<file path="config.mk">
export PLATFORM = ihp-sg13g2
export DESIGN_NAME = axi_lite_arbiter_2to1
export DESIGN_NICKNAME = d
export VERILOG_FILES = /design/src/rtl/axi_lite_arbiter_2to1.sv
export SDC_FILE = /design/constraint.sdc
export NUM_CORES = 1
export LEC_CHECK = 0
export ABC_CLOCK_PERIOD_IN_PS = 1300
export BUFFER_PORTS_ARGS = -buffer_cell sg13g2_buf_2
export CORE_AREA = 20 20 138 141
export CTS_BUF_LIST = sg13g2_buf_8 sg13g2_buf_16
export DETAILED_ROUTE_END_ITERATION = 6
export DIE_AREA = 0 0 158 161
export GPL_TIMING_DRIVEN = 0
export PLACE_DENSITY = 0.83
export SYNTH_ARGS = -nofsm -noshare
export SYNTH_HDL_FRONTEND = slang
export SYNTH_SLANG_ARGS = --single-unit
</file>
<file path="constraint.sdc">
create_clock -name aclk -period 1.3 [get_ports aclk]
set_input_delay 0 -clock aclk [delete_from_list [all_inputs] [get_ports aclk]]
set_output_delay 0 -clock aclk [all_outputs]
set_load 0.05 [all_outputs]
</file>
<file path="src/rtl/axi_lite_arbiter_2to1.sv">
// Two-master to one-slave AXI4-Lite arbiter with independent write and read grants.
// Define AXIL_ARB_FIXED_PRIO_EN for fixed priority (master 0 wins); round-robin otherwise.
module axi_lite_arbiter_2to1 #(
    parameter int ADDR_W = 32,
    parameter int DATA_W = 32
) (
    input  logic                  aclk,
    input  logic                  areset_n,
    input  logic [ADDR_W-1:0]     m0_awaddr,
    input  logic [2:0]            m0_awprot,
    input  logic                  m0_awvalid,
    output logic                  m0_awready,
    input  logic [DATA_W-1:0]     m0_wdata,
    input  logic [DATA_W/8-1:0]   m0_wstrb,
    input  logic                  m0_wvalid,
    output logic                  m0_wready,
    output logic [1:0]            m0_bresp,
    output logic                  m0_bvalid,
    input  logic                  m0_bready,
    input  logic [ADDR_W-1:0]     m0_araddr,
    input  logic [2:0]            m0_arprot,
    input  logic                  m0_arvalid,
    output logic                  m0_arready,
    output logic [DATA_W-1:0]     m0_rdata,
    output logic [1:0]            m0_rresp,
    output logic                  m0_rvalid,
    input  logic                  m0_rready,
    input  logic [ADDR_W-1:0]     m1_awaddr,
    input  logic [2:0]            m1_awprot,
    input  logic                  m1_awvalid,
    output logic                  m1_awready,
    input  logic [DATA_W-1:0]     m1_wdata,
    input  logic [DATA_W/8-1:0]   m1_wstrb,
    input  logic                  m1_wvalid,
    output logic                  m1_wready,
    output logic [1:0]            m1_bresp,
    output logic                  m1_bvalid,
    input  logic                  m1_bready,
    input  logic [ADDR_W-1:0]     m1_araddr,
    input  logic [2:0]            m1_arprot,
    input  logic                  m1_arvalid,
    output logic                  m1_arready,
    output logic [DATA_W-1:0]     m1_rdata,
    output logic [1:0]            m1_rresp,
    output logic                  m1_rvalid,
    input  logic                  m1_rready,
    output logic [ADDR_W-1:0]     s_awaddr,
    output logic [2:0]            s_awprot,
    output logic                  s_awvalid,
    input  logic                  s_awready,
    output logic [DATA_W-1:0]     s_wdata,
    output logic [DATA_W/8-1:0]   s_wstrb,
    output logic                  s_wvalid,
    input  logic                  s_wready,
    input  logic [1:0]            s_bresp,
    input  logic                  s_bvalid,
    output logic                  s_bready,
    output logic [ADDR_W-1:0]     s_araddr,
    output logic [2:0]            s_arprot,
    output logic                  s_arvalid,
    input  logic                  s_arready,
    input  logic [DATA_W-1:0]     s_rdata,
    input  logic [1:0]            s_rresp,
    input  logic                  s_rvalid,
    output logic                  s_rready,
    output logic [1:0]            wr_grant,
    output logic [1:0]            rd_grant
);

    typedef enum logic {W_IDLE, W_BUSY} wr_state_t;
    typedef enum logic {R_IDLE, R_BUSY} rd_state_t;

    wr_state_t  wr_state, wr_state_next;
    rd_state_t  rd_state, rd_state_next;
    logic [1:0] wr_req, rd_req, wr_grant_next, rd_grant_next;
    logic       aw_done, w_done, ar_done;
    logic       wr_last, rd_last;
    logic       wr_release, rd_release;

    // On a tie the master that did not win last time is chosen.
    function automatic logic [1:0] pick(input logic [1:0] req, input logic last);
        if (req == 2'b11) return last ? 2'b01 : 2'b10;
        return req;
    endfunction

    assign wr_req     = {m1_awvalid, m0_awvalid};
    assign rd_req     = {m1_arvalid, m0_arvalid};
    assign wr_release = (wr_state == W_BUSY) && s_bvalid && s_bready;
    assign rd_release = (rd_state == R_BUSY) && s_rvalid && s_rready;

    always_comb begin
        wr_state_next = wr_state;
        wr_grant_next = wr_grant;
        case (wr_state)
            W_IDLE: if (wr_req != 2'b00) begin
                wr_state_next = W_BUSY;
                wr_grant_next = pick(wr_req, wr_last);
            end
            W_BUSY: if (wr_release) begin
                wr_state_next = W_IDLE;
                wr_grant_next = 2'b00;
            end
            default: ;
        endcase
    end

    always_comb begin
        rd_state_next = rd_state;
        rd_grant_next = rd_grant;
        case (rd_state)
            R_IDLE: if (rd_req != 2'b00) begin
                rd_state_next = R_BUSY;
                rd_grant_next = pick(rd_req, rd_last);
            end
            R_BUSY: if (rd_release) begin
                rd_state_next = R_IDLE;
                rd_grant_next = 2'b00;
            end
            default: ;
        endcase
    end

    always_ff @(posedge aclk or negedge areset_n) begin
        if (!areset_n) begin
            wr_state <= W_IDLE;
            wr_grant <= 2'b00;
            aw_done  <= 1'b0;
            w_done   <= 1'b0;
            rd_state <= R_IDLE;
            rd_grant <= 2'b00;
            ar_done  <= 1'b0;
        end else begin
            wr_state <= wr_state_next;
            wr_grant <= wr_grant_next;
            rd_state <= rd_state_next;
            rd_grant <= rd_grant_next;
            if (wr_release) begin
                aw_done <= 1'b0;
                w_done  <= 1'b0;
            end else begin
                if (s_awvalid && s_awready) aw_done <= 1'b1;
                if (s_wvalid && s_wready)   w_done  <= 1'b1;
            end
            if (rd_release)                  ar_done <= 1'b0;
            else if (s_arvalid && s_arready) ar_done <= 1'b1;
        end
    end

`ifdef AXIL_ARB_FIXED_PRIO_EN
    assign wr_last = 1'b1;
    assign rd_last = 1'b1;
`else
    always_ff @(posedge aclk or negedge areset_n) begin
        if (!areset_n) begin
            wr_last <= 1'b1;
            rd_last <= 1'b1;
        end else begin
            if (wr_state == W_IDLE && wr_req != 2'b00) wr_last <= wr_grant_next[1];
            if (rd_state == R_IDLE && rd_req != 2'b00) rd_last <= rd_grant_next[1];
        end
    end
`endif

    // Write path: request channels muxed by the registered grant, masked once accepted.
    assign s_awaddr   = wr_grant[1] ? m1_awaddr : (wr_grant[0] ? m0_awaddr : '0);
    assign s_awprot   = wr_grant[1] ? m1_awprot : (wr_grant[0] ? m0_awprot : 3'b000);
    assign s_awvalid  = !aw_done && ((wr_grant[0] && m0_awvalid) || (wr_grant[1] && m1_awvalid));
    assign m0_awready = wr_grant[0] && !aw_done && s_awready;
    assign m1_awready = wr_grant[1] && !aw_done && s_awready;
    assign s_wdata    = wr_grant[1] ? m1_wdata : (wr_grant[0] ? m0_wdata : '0);
    assign s_wstrb    = wr_grant[1] ? m1_wstrb : (wr_grant[0] ? m0_wstrb : '0);
    assign s_wvalid   = !w_done && ((wr_grant[0] && m0_wvalid) || (wr_grant[1] && m1_wvalid));
    assign m0_wready  = wr_grant[0] && !w_done && s_wready;
    assign m1_wready  = wr_grant[1] && !w_done && s_wready;
    assign s_bready   = (wr_grant[0] && m0_bready) || (wr_grant[1] && m1_bready);
    assign m0_bvalid  = wr_grant[0] && s_bvalid;
    assign m1_bvalid  = wr_grant[1] && s_bvalid;
    assign m0_bresp   = wr_grant[0] ? s_bresp : 2'b00;
    assign m1_bresp   = wr_grant[1] ? s_bresp : 2'b00;

    // Read path
    assign s_araddr   = rd_grant[1] ? m1_araddr : (rd_grant[0] ? m0_araddr : '0);
    assign s_arprot   = rd_grant[1] ? m1_arprot : (rd_grant[0] ? m0_arprot : 3'b000);
    assign s_arvalid  = !ar_done && ((rd_grant[0] && m0_arvalid) || (rd_grant[1] && m1_arvalid));
    assign m0_arready = rd_grant[0] && !ar_done && s_arready;
    assign m1_arready = rd_grant[1] && !ar_done && s_arready;
    assign s_rready   = (rd_grant[0] && m0_rready) || (rd_grant[1] && m1_rready);
    assign m0_rvalid  = rd_grant[0] && s_rvalid;
    assign m1_rvalid  = rd_grant[1] && s_rvalid;
    assign m0_rdata   = rd_grant[0] ? s_rdata : '0;
    assign m1_rdata   = rd_grant[1] ? s_rdata : '0;
    assign m0_rresp   = rd_grant[0] ? s_rresp : 2'b00;
    assign m1_rresp   = rd_grant[1] ? s_rresp : 2'b00;

endmodule
</file>
== Word-level counts from Yosys, hierarchy flattened ==
Cells that the tools add are included.

* Flip-flop bits (word level): 11
* Input port bits: 265
* Output and inout port bits: 197
* Word-level logic and storage cells: 120

* Eq/ne operators: 6
* Mux-type cells: 48
* Bitwise operators: 2
* Reductions and logical operators: 53

{| class="wikitable"
|+ Operators with widths
! kind !! count
|-
| $mux W32 || 8
|-
| $logic_and A1 B1 Y1 || 38
|-
| $mux W2 || 14
|-
| $mux W1 || 16
|-
| $mux W3 || 4
|-
| $reduce_bool A2 Y1 || 5
|-
| $mux W4 || 2
|-
| $pmux W2 S2 || 2
|-
| $logic_or A1 B1 Y1 || 5
|-
| $eq A2 B2 Y1 const B || 2
|-
| $ne A2 B1 Y1 const B || 2
|-
| $ne A2 B2 Y1 const B || 2
|-
| $pmux W1 S2 || 2
|-
| $reduce_and A2 Y1 || 2
|-
| $logic_not A1 Y1 || 3
|-
| $not A1 Y1 || 2
|}

== Logic depth before layout (Yosys ltp) ==
Gate-level depths: netlist of run 1.

* Word-level depth: 7
* Gate-level depth with buffers: 6
* Depth with buffers taken out: 3

== Least setup slack after synthesis of run 1 ==
Ideal clock, no wire load.

* Kind: register -> output
* From: reg wr_grant[0]
* To: out s_awaddr[0]
* Arrival: 1.003 ns
* Required time: 1.300 ns
* Setup slack: 0.297 ns
* Cell stages (with the launch flop): 7
* Path buffers: 3
* Cell sequence: dfrbpq_1 buf_8 nor2b_2 buf_8 buf_16 a22oi_1 inv_1

* Longest elaborated chain between the ends: 2

{| class="wikitable"
|+ RTL lines
! what !! RTL line !! text
|-
| start, declared || 66 || <nowiki>output logic [1:0] wr_grant,</nowiki>
|-
| start signal, assigned || 134 || <nowiki>wr_grant <= wr_grant_next;</nowiki>
|-
| $mux W32 (2 in a row) || 165 || <nowiki>assign s_awaddr = wr_grant[1] ? m1_awaddr : (wr_grant[0] ? m0_awaddr : '0);</nowiki>
|-
| end, declared || 47 || <nowiki>output logic [ADDR_W-1:0] s_awaddr,</nowiki>
|}

Every way passes these cells.

== Worst setup path in the final report of run 1 ==
* From: reg wr_grant[0]
* To: out s_awaddr[27]

Same word-level chain as after synthesis.

==> flow_summary_export.csv, run 1 <==
group,metric,value,unit
critical_path,r2r_slack,0.41,ns
die,placementRows,31,
outcome,status,"completed",
timing,fin_crit_sh,95.0,%
cts,insertion_delay,0.12,ns
layout,areaGrowthSynthToFinish,111,%
critical_path,worstPathRequired,1.30,ns
route,wirelength,27400,um
placement,gp_congestion,0.722,
timing,timing.slew.headroom,91.0,%
timing,setup_viol,0,
flow_run,max_cap_viol_count,0,
die,core,0.0138,mm2
grt,grt_util_all_layers,13.3,%
synthesis,synth_seq_area_share,12.8,%
synthesis,ys_seq_elements,11,
synthesis,syn_avg_cell_area,10.8,um2
synthesis,syn_area,0.00420,mm2
cts,cts_sinks,11,
critical_path,crit_arrival,1.23,ns
grt,antenna_found_initial,0,
cts,htreeDepth,1,
placement,port_buffers,461,
timing,fmax,810,MHz
die,tapCellCount,0,
critical_path,crit_type,"flip-flop to output pin",
power,power.density,1190,mW/mm2
grt,grt_pass1_wl,36300,um
critical_path,start_kind,"flip-flop",
cts,numCtsBuffers,3,
placement,pre_cts_ws,-0.210,ns
worst_hold_path,hp-start,"s_arready",
critical_path,rr_startpoint,"wr_grant[0]$_DFFE_PN0P_",
layout,layout_commonest_cell,"buf_2",
timing,slew_violations,0,
timing,skew,0.000201,ns
timing,final.setup.tns,0,ns
worst_hold_path,hp-class,"primary input to flip-flop",
timing,min_period,1.23,ns
cts,cts-root-buf,"buf_8",
layout,mostFrequentLayoutCells,"buf_2, a22oi_1, inv_1",
die,start_util,30.5,%
power,ir_drop,16.4,mV
critical_path,end_kind,"output pin",
timing,drv_fanout,0,
layout,multi_input_area,0.00231,mm2
worst_hold_path,timing.hold.worst_path_depth,3,
timing,worst_slack,0.0652,ns
power,seqPwrFrac,7.0,%
layout,fin_nets,1155,
worst_hold_path,worst_hold_path.endpoint,"ar_done$_DFFE_PN0P_",
route,first_iter_violations,259,
layout,regArea,539,um2
power,p_sw_share,60.8,%
critical_path,worst-path-max-fanout,8,
route,drc,0,
cts,postCtsSetupRepairBufs,0,
placement,hpwl,25100,um
synthesis,synthCells,390,
power,clkPwrFrac,2.4,%
cts,clkTransAtPathRegs,0.03,ns
layout,num-fill-cells,800,
timing,finalHoldWorstSlack,0.0625,ns
power,pwr-share-comb,90.6,%
cts,cts_hold_buf,0,
synthesis,synthesis.nets,655,
grt,grt_pass1_vias,4343,
power,internal_power,4160,uW
synthesis,ys_warn_count,1,
grt,grt.overflow.total,0,
layout,drive_gt1_share,57.1,%
route,vias,4581,
critical_path,r2r_end,"wr_grant[1]$_DFF_PN0_",
timing,hold_viol_final,0,
die,die_h,161,um
cts,clock_path_buffers,2,
route,firstDrtPassIters,5,
critical_path,r2r.worst_path.cells,5,
route,antenna_left,0,
route,wire_per_inst,30.8,um
route,post_drt_via_cell_ratio,5.15,
cts,cts_tree,"done",
synthesis,yosys-stat-area,0.00420,mm2
synthesis,ys_types,16,
die,dieArea,0.0254,mm2
power,p_leak,0.387,uW
die,die_x,158,um
grt,grt_max_degree,9,
layout,n_antenna_cell,0,
timing,worst_pin_slew,0.227,ns
power,p_sw,6450,uW
die,pin_count,462,
## what timing repair did
action / CTS / global route
hold endpoints to repair: 0 / 0
pin swaps: 0 / 0
gates resized for setup: 17 / 25
endpoints found under the setup margin: 66 / 97
cloned: 0 / 0
## how the worst max path moves through the flow
stage | cells after the start | startpoint | slack (ns) | end
3_3_place_gp | 5 | rd_grant[1]$_DFF_PN0_ | 0.39 | s_araddr[14]
2_1_floorplan | 6 | wr_grant[0]$_DFFE_PN0P_ | 0.30 | s_awaddr[0]
3_5_place_dp | 9 | wr_grant[1]$_DFF_PN0_ | -0.21 | s_wdata[21]
4_1_cts | 9 | wr_grant[1]$_DFF_PN0_ | 0.003 | s_wdata[21]
6_report | 9 | wr_grant[0]$_DFFE_PN0P_ | 0.07 | s_awaddr[27]
5_1_grt | 9 | wr_grant[0]$_DFFE_PN0P_ | -0.007 | s_awaddr[27]
## synthesized netlist by cell type
library cell | count | area, um2
a21oi_1 | 3 | 27.2
a22oi_1 | 115 | 1250
and2_1 | 82 | 744
buf_1 | 9 | 65.3
buf_16 | 7 | 318
buf_2 | 4 | 36.3
buf_8 | 14 | 330
dfrbpq_1 | 11 | 539
inv_1 | 112 | 610
nand2_1 | 2 | 14.5
nand2b_1 | 9 | 81.6
nor2_1 | 9 | 65.3
nor2b_1 | 6 | 54.4
nor2b_2 | 1 | 12.7
nor3_1 | 2 | 18.1
o21ai_1 | 4 | 36.3
## worst max-delay path, cell delays in order, from the launching register on
cell,delay (ns)
dfrbpq_1,0.20
buf_8,0.08
buf_4,0.11
nor2b_2,0.12
buf_8,0.13
buf_16,0.09
buf_4,0.10
a22oi_1,0.08
inv_1,0.05
buf_2,0.14
## cells by family after synthesis
family                 Yosys count  share of synthesized area [%]
AO/OA/AOI/OAI                  122                           31.2
buffers and inverters          146                           32.4
flip-flops                      11                           12.8
AND/OR/NAND/NOR                111                           23.6
## area by class of cell
cell class	instances	share of cell area [%]
Multi-Input combinational cell	233	26.0
Timing Repair Buffer	495	51.8
Inverter	112	6.86
Sequential cell	11	6.07
Buffer	34	8.44
Clock inverter	1	0.0613
Clock buffer	3	0.797
## flip-flops by register name (all words and copies together) (netlist names)
register and flops:
w_done 1, wr_state 1, aw_done 1, rd_state 1, rd_grant 2, wr_grant 2
wr_last 1, rd_last 1, ar_done 1
## metal layers
| layer | vias up | routed length [um] | GRT usage [%] | part of all wire [%] |
|---|---|---|---|---|
| Metal5 | - | 0 | 0 | 0 |
| Metal4 | 0 | 1290 | 0 | 4.7 |
| Metal3 | 190 | 13100 | 22.6 | 48 |
| Metal2 | 2106 | 13000 | 31.5 | 48 |
| Metal1 | 2285 | - | - | - |
## per-stage QoR
| step | area (um2) | std cells | util, % | power (uW) |
|---|---|---|---|---|
| after global routing | 8880 | 889 | 64.5 | 11100 |
| after detailed placement | 8630 | 885 | 62.6 | 10100 |
| after global placement | 8390 | 851 | 60.9 | 9800 |
| after floorplan | 4200 | 390 | - | 7220 |
| final | 8880 | 889 | 64.5 | 10600 |
| after CTS | 8750 | 889 | 63.5 | 10400 |
## power groups by stage
stage | Sequential, uW | Clock (uW) | Combinational [uW]
6_report | 743 | 253 | 9610
5_1_grt | 754 | 274 | 10000
4_1_cts | 744 | 260 | 9400
3_5_place_dp | 746 | 0 | 9310
3_3_place_gp | 744 | 0 | 9060
2_1_floorplan | 820 | 0 | 6400
Power figures use the tool's default switching activity.
==> run 2, diff against run 1 <==
ABC_AREA = 1   (was default)
CORE_AREA = default   (was 20 20 138 141)
CORE_MARGIN = 20   (was default)
CORE_UTILIZATION = 37   (was default)
DIE_AREA = default   (was 0 0 158 161)
PLACE_DENSITY = 0.89   (was 0.83)
==> run 2 against run 1 <==
Effect of this change: die area shrank 1.9%; clock skew grew 0.00066 ns; sequential power grew 1%; synthesized area grew 23%; first-iteration DRC count shrank 12%; clock power grew 2%; synthesized cell count grew 53%; cell area grew 8.9%; core utilization grew 8.1 points; fmax grew 1.3%; global-route usage grew 1.9 points; hold slack lost 0.012 ns; critical path type unchanged; highest routed layer is now Metal5.
==> flow_summary_export.csv, run 2 <==
group,metric,value,unit
critical_path,start_kind,"flip-flop",
critical_path,crit_type,"flip-flop to output pin",
grt,grt_pass1_vias,4617,
synthesis,synth_top_area_cell,"nand2_1",
cts,clkTransAtPathRegs,0.03,ns
worst_hold_path,hp-start,"s_awready",
critical_path,end_kind,"output pin",
layout,drive_gt1_share,46.5,%
cts,numCtsBuffers,3,
cts,clock_path_buffers,2,
die,die_x,158,um
timing,fin_crit_sh,93.8,%
route,drc,0,
power,p_sw_share,63.2,%
route,antenna_left,0,
timing,fmax,820,MHz
die,placementRows,30,
critical_path,r2r.worst_path.cells,7,
flow_run,max_cap_viol_count,0,
placement,hpwl,28000,um
grt,grt.overflow.total,0,
synthesis,ys_types,17,
synthesis,ys_warn_count,1,
layout,areaGrowthSynthToFinish,87.8,%
die,tapCellCount,0,
power,pwr-share-comb,89.1,%
placement,port_buffers,461,
grt,grt_max_degree,9,
route,wire_per_inst,27.5,um
synthesis,syn_area,0.00515,mm2
route,vias,5033,
power,clkPwrFrac,2.8,%
timing,slew_violations,0,
layout,layout_commonest_cell,"buf_2",
timing,skew,0.000863,ns
power,ir_drop,16.8,mV
route,first_iter_violations,229,
synthesis,ys_seq_elements,11,
layout,mostFrequentLayoutCells,"buf_2, nand2_1, inv_1",
critical_path,r2r_end,"rd_state$_DFF_PN0_",
critical_path,r2r_slack,0.43,ns
critical_path,crit_arrival,1.22,ns
cts,cts_sinks,11,
route,wirelength,30000,um
worst_hold_path,hp-class,"primary input to flip-flop",
synthesis,synth_seq_area_share,10.5,%
cts,insertion_delay,0.13,ns
outcome,status,"completed",
cts,htreeDepth,1,
power,p_sw,5870,uW
die,die_h,158,um
timing,hold_viol_final,0,
synthesis,ys_top_cells_by_count,"nand2_1, inv_1, o21ai_1",
timing,worst_pin_slew,0.235,ns
critical_path,worstPathRequired,1.30,ns
worst_hold_path,timing.hold.worst_path_depth,3,
die,core,0.0133,mm2
synthesis,synthesis.nets,860,
synthesis,synthCells,595,
timing,timing.slew.headroom,90.6,%
timing,setup_viol,0,
layout,num-fill-cells,716,
grt,antenna_found_initial,0,
power,seqPwrFrac,8.1,%
layout,top_regs,"rd_grant (2), wr_grant (2)",
route,firstDrtPassIters,4,
worst_hold_path,worst_hold_path.endpoint,"aw_done$_DFFE_PN0P_",
power,internal_power,3420,uW
die,dieArea,0.0250,mm2
critical_path,rr_startpoint,"rd_grant[1]$_DFF_PN0_",
route,post_drt_via_cell_ratio,4.61,
placement,gp_congestion,0.762,
power,power.density,960,mW/mm2
placement,pre_cts_ws,0.101,ns
layout,n_antenna_cell,0,
timing,worst_slack,0.0808,ns
timing,drv_fanout,0,
die,start_util,38.6,%
synthesis,synth_flop_cell,"dfrbpq_1",
synthesis,syn_avg_cell_area,8.66,um2
timing,min_period,1.22,ns
die,pin_count,462,
synthesis,synth_area_leaders,"nand2_1, inv_1, o21ai_1, dfrbpq_1, buf_16",
power,total_power,9290,uW
layout,fin_nets,1357,
timing,grt_setup_unrepaired,"false",
synthesis,yosysMostFrequentCell,"nand2_1",
grt,grt_util_all_layers,15.2,%
timing,final.setup.tns,0,ns
cts,postCtsSetupRepairBufs,0,
synthesis,synth_top_area_share,29.7,%
power,p_leak,0.310,uW
cts,cts-root-buf,"buf_8",
cts,cts_tree,"done",
grt,grt_pass1_wl,39500,um
critical_path,worst-path-max-fanout,8,
-- run 2: cell types whose count changed after synthesis, moves of 6 or more --
cell     before  now
a22oi_1     115    0
inv_1       112  198
buf_1         9    3
o21ai_1       4  108
buf_2         4   14
buf_8        14    6
nor2b_1       6    0
nand2_1       2  211
and2_1       82    0
-- run 2: critical path: stages (launching register included) --
cell	delay [ns]
dfrbpq_1	0.21
buf_16	0.10
inv_8	0.02
nand2_2	0.06
buf_16	0.11
buf_16	0.08
buf_1	0.15
o21ai_1	0.17
buf_4	0.18
-- run 2: kinds of logic (layout without fill, tap and decap cells) --
kind of cell / count (synthesis) / after routing / synth area share (%)
compound gates: 116 / 116 / 20.4
flops: 11 / 11 / 10.5
buf+inv: 234 / 730 / 35.5
simple gates: 234 / 234 / 33.6
-- run 2: per-layer routing --
metal | vias up | wire [um] | GRT usage [%]
Metal5 | - | 59 | 0.102
Metal4 | 2 | 1070 | 0.521
Metal3 | 158 | 16700 | 28.9
Metal2 | 2186 | 12100 | 31.5
Metal1 | 2687 | - | -
-- run 2: layout make-up --
| class | instances | area (um2) | area share (%) |
|---|---|---|---|
| multi-input cells | 350 | 2780 | 28.8 |
| repair buffers | 492 | 4450 | 46.0 |
| plain buffers | 34 | 728 | 7.52 |
| flip-flops and latches | 11 | 539 | 5.57 |
| inverters | 200 | 1100 | 11.4 |
| clock buffers | 3 | 70.8 | 0.731 |
| clock inverters | 1 | 5.44 | 0.0563 |
-- run 2: power by group through the flow --
stage | combinational, uW | clock (uW) | sequential (uW)
2_1_floorplan | 5540 | 0 | 831
3_3_place_gp | 8000 | 0 | 755
3_5_place_dp | 8220 | 0 | 758
4_1_cts | 8250 | 263 | 756
5_1_grt | 8720 | 274 | 772
6_report | 8280 | 258 | 754
-- run 2: worst max-delay path by stage --
| stage | start | to | cells after the start |
|---|---|---|---|
| CTS | wr_grant[1]$_DFF_PN0_ | s_wdata[23] | 8 |
| finish | wr_grant[1]$_DFF_PN0_ | s_wdata[1] | 8 |
| global placement | wr_grant[1]$_DFF_PN0_ | s_wdata[3] | 7 |
| global route | wr_grant[1]$_DFF_PN0_ | s_awaddr[25] | 8 |
| detailed placement | wr_grant[1]$_DFF_PN0_ | s_wdata[3] | 8 |
| floorplan | wr_grant[0]$_DFFE_PN0P_ | s_awaddr[0] | 5 |
-- run 2: repair_timing --
item                                    in CTS  in global routing
pin swaps                                    0                  0
endpoints found under the setup margin      17                 19
hold buffers                                 0                  0
resized for setup                            4                  8
-- run 2: metrics by stage --
stage / hold WS [ns] / utilization [%] / area, um2 / cells
after floorplan: 0.0970 / - / 5150 / 595
after global placement: 0.180 / 70.0 / 9340 / 1056
after detailed placement: 0.182 / 71.7 / 9560 / 1087
after CTS: 0.0393 / 72.3 / 9650 / 1091
after global routing: 0.0525 / 72.6 / 9680 / 1091
final: 0.0505 / 72.6 / 9680 / 1091
==> run 3, diff against run 2 <==
ABC_AREA = 0   (was 1)
ABC_CLOCK_PERIOD_IN_PS = 1100   (was 1300)
CORE_UTILIZATION = 28   (was 37)
PLACE_DENSITY = default   (was 0.89)
PLACE_DENSITY_LB_ADDON = 0.2   (was default)
clock period = 1.1 ns   (was 1.3 ns; I/O delays follow)
==> run 3 against run 2 <==
Effect of this change: power rose by 56%; die area rose by 5.8%; clock power up 16%; sequential power is 20% higher; combinational power is 61% higher; non-clock buffer count increased by 10; setup slack got worse by 0.077 ns; critical path depth unchanged; cell area is 2.8% higher; clock skew increased by 0.0012 ns; sequential cell count stayed put; cell count down 18%; highest routed layer unchanged.
==> flow_summary_export.csv, run 3 (synthesized netlist as in run 1, its figures left out) <==
group,metric,value,unit
worst_hold_path,hp-start,"s_arready",
layout,final_util,69.6,%
route,first_iter_violations,307,
timing,drv_fanout,0,
cts,htreeDepth,1,
power,p_leak,0.402,uW
critical_path,r2r_end,"wr_state$_DFF_PN0_",
power,ir_drop,33.4,mV
die,die_h,163,um
critical_path,rr_startpoint,"wr_grant[0]$_DFFE_PN0P_",
critical_path,cpPeakStageDelay,0.20,ns
route,vias,4830,
grt,grt_pass1_vias,4579,
timing,setup_viol,0,
power,clkPwrFrac,2.1,%
route,wire_per_inst,33.2,um
placement,hpwl,25000,um
cts,cts_sinks,11,
layout,num-fill-cells,708,
worst_hold_path,hp-class,"primary input to flip-flop",
placement,port_buffers,461,
worst_hold_path,worst_hold_path.endpoint,"ar_done$_DFFE_PN0P_",
flow_run,max_cap_viol_count,0,
route,drc,0,
cts,clkTransAtPathRegs,0.03,ns
layout,n_antenna_cell,0,
timing,timing.slew.headroom,91.9,%
power,pwr-share-comb,91.7,%
critical_path,crit_chain,"buf_16 > nor2b_2 > buf_8 > buf_16 > buf_16 > a22oi_1 > inv_1 > buf_8",
route,firstDrtPassIters,5,
cts,numCtsBuffers,3,
grt,grt_pass1_wl,39400,um
layout,layout_commonest_cell,"buf_2",
critical_path,crit_arrival,1.10,ns
die,placementRows,31,
power,seqPwrFrac,6.2,%
timing,slew_violations,0,
timing,worst_pin_slew,0.204,ns
critical_path,slowest_stage,"dfrbpq_2",
cts,cts_tree,"done",
die,dieArea,0.0264,mm2
grt,antenna_found_initial,0,
layout,drive_gt1_share,58.6,%
route,post_drt_via_cell_ratio,5.39,
cts,cts_hold_buf,0,
grt,grt_util_all_layers,13.9,%
timing,final.setup.tns,0,ns
critical_path,crit_type,"flip-flop to output pin",
grt,grt.overflow.total,0,
critical_path,r2r.worst_path.cells,5,
worst_hold_path,timing.hold.worst_path_depth,3,
die,start_util,29.4,%
timing,skew,0.00210,ns
critical_path,worst-path-max-fanout,8,
power,p_sw_share,55.2,%
die,core,0.0143,mm2
placement,gp_congestion,0.677,
grt,grt_max_degree,9,
power,power.density,1460,mW/mm2
cts,cts-root-buf,"buf_8",
critical_path,cpMostUsedCell,"buf_16",
route,wirelength,29800,um
critical_path,start_kind,"flip-flop",
outcome,status,"completed",
die,pin_count,462,
layout,mostFrequentLayoutCells,"buf_2, a22oi_1, inv_1",
critical_path,end_kind,"output pin",
cts,clock_path_buffers,2,
power,p_sw,8010,uW
timing,fmax,912,MHz
timing,grt_setup_unrepaired,"true",
die,tapCellCount,0,
power,internal_power,6520,uW
route,antenna_left,0,
layout,top_regs,"rd_grant (2), wr_grant (2)",
timing,min_period,1.10,ns
timing,fin_crit_sh,99.7,%
die,die_x,163,um
layout,areaGrowthSynthToFinish,137,%
cts,insertion_delay,0.13,ns
critical_path,worstPathRequired,1.10,ns
timing,hold_viol_final,0,
critical_path,r2r_slack,0.25,ns
layout,fin_nets,1162,
-- run 3: cell count changes in the layout (fill, tap and decap cells not counted), sizes merged --
cell and delta:
nand2 -212, a22oi +115, o21ai -104, inv -88, and2 +82, buf +10
nor2b +7, a21oi -5, nand2b +5, nor3 -4, nand3 -2, nor2 +1
-- run 3: what timing repair did --
action,4_1_cts,5_1_grt
resized for setup,152,38
setup buffers,4,6
setup endpoints to repair,149,139
pin swaps,3,8
-- run 3: worst max-delay path by stage --
stage	from	endpoint
finish	wr_grant[0]$_DFFE_PN0P_	s_wdata[18]
global route	wr_grant[0]$_DFFE_PN0P_	s_wdata[18]
CTS	rd_grant[1]$_DFF_PN0_	m1_rdata[5]
detailed placement	wr_grant[1]$_DFF_PN0_	s_wdata[23]
global placement	rd_grant[1]$_DFF_PN0_	s_araddr[25]
floorplan	wr_grant[0]$_DFFE_PN0P_	s_awaddr[0]
-- run 3: stage by stage --
step                      total power [uW]  cell area [um2]  worst slack [ns]  hold WS [ns]  std cells
after floorplan                       8540             4200            0.0967        0.0970        390
after global placement               11500             8390             0.190         0.190        851
after detailed placement             11900             8630            -0.407         0.196        884
after CTS                            13800             9620          0.000486        0.0583        891
after global routing                 15100             9950           -0.0517        0.0717        896
final                                14500             9950           0.00344        0.0662        896
-- run 3: power groups by stage --
stage	Sequential (uW)	Combinational [uW]	Clock, uW
after floorplan	969	7570	0
after global placement	875	10600	0
after detailed placement	881	11000	0
after CTS	889	12600	305
after global routing	921	13900	320
final	904	13300	298
-- run 3: worst max-delay path, delay by kind of cell, from the launching register on --
family / cells / cell delay, ns
simple gates: 1 / 0.08
buf+inv: 6 / 0.57
compound gates: 1 / 0.11
flops: 1 / 0.20
-- run 3: area by class of cell --
class	instances	area [um2]	area share, %
plain buffers	32	719	7.22
clock buffers	3	70.8	0.711
clock inverters	1	5.44	0.0547
inverters	112	615	6.18
multi-input cells	233	2310	23.2
flip-flops and latches	11	546	5.49
repair buffers	504	5680	57.1
-- run 3: layer usage --
layer	part of all wire, %	wire [um]	up-vias	GRT usage (%)
Metal5	0.087	26	-	0
Metal4	6.3	1890	4	0.330
Metal3	40	11900	269	20.1
Metal2	53	15900	2261	37.2
Metal1	-	-	2296	-
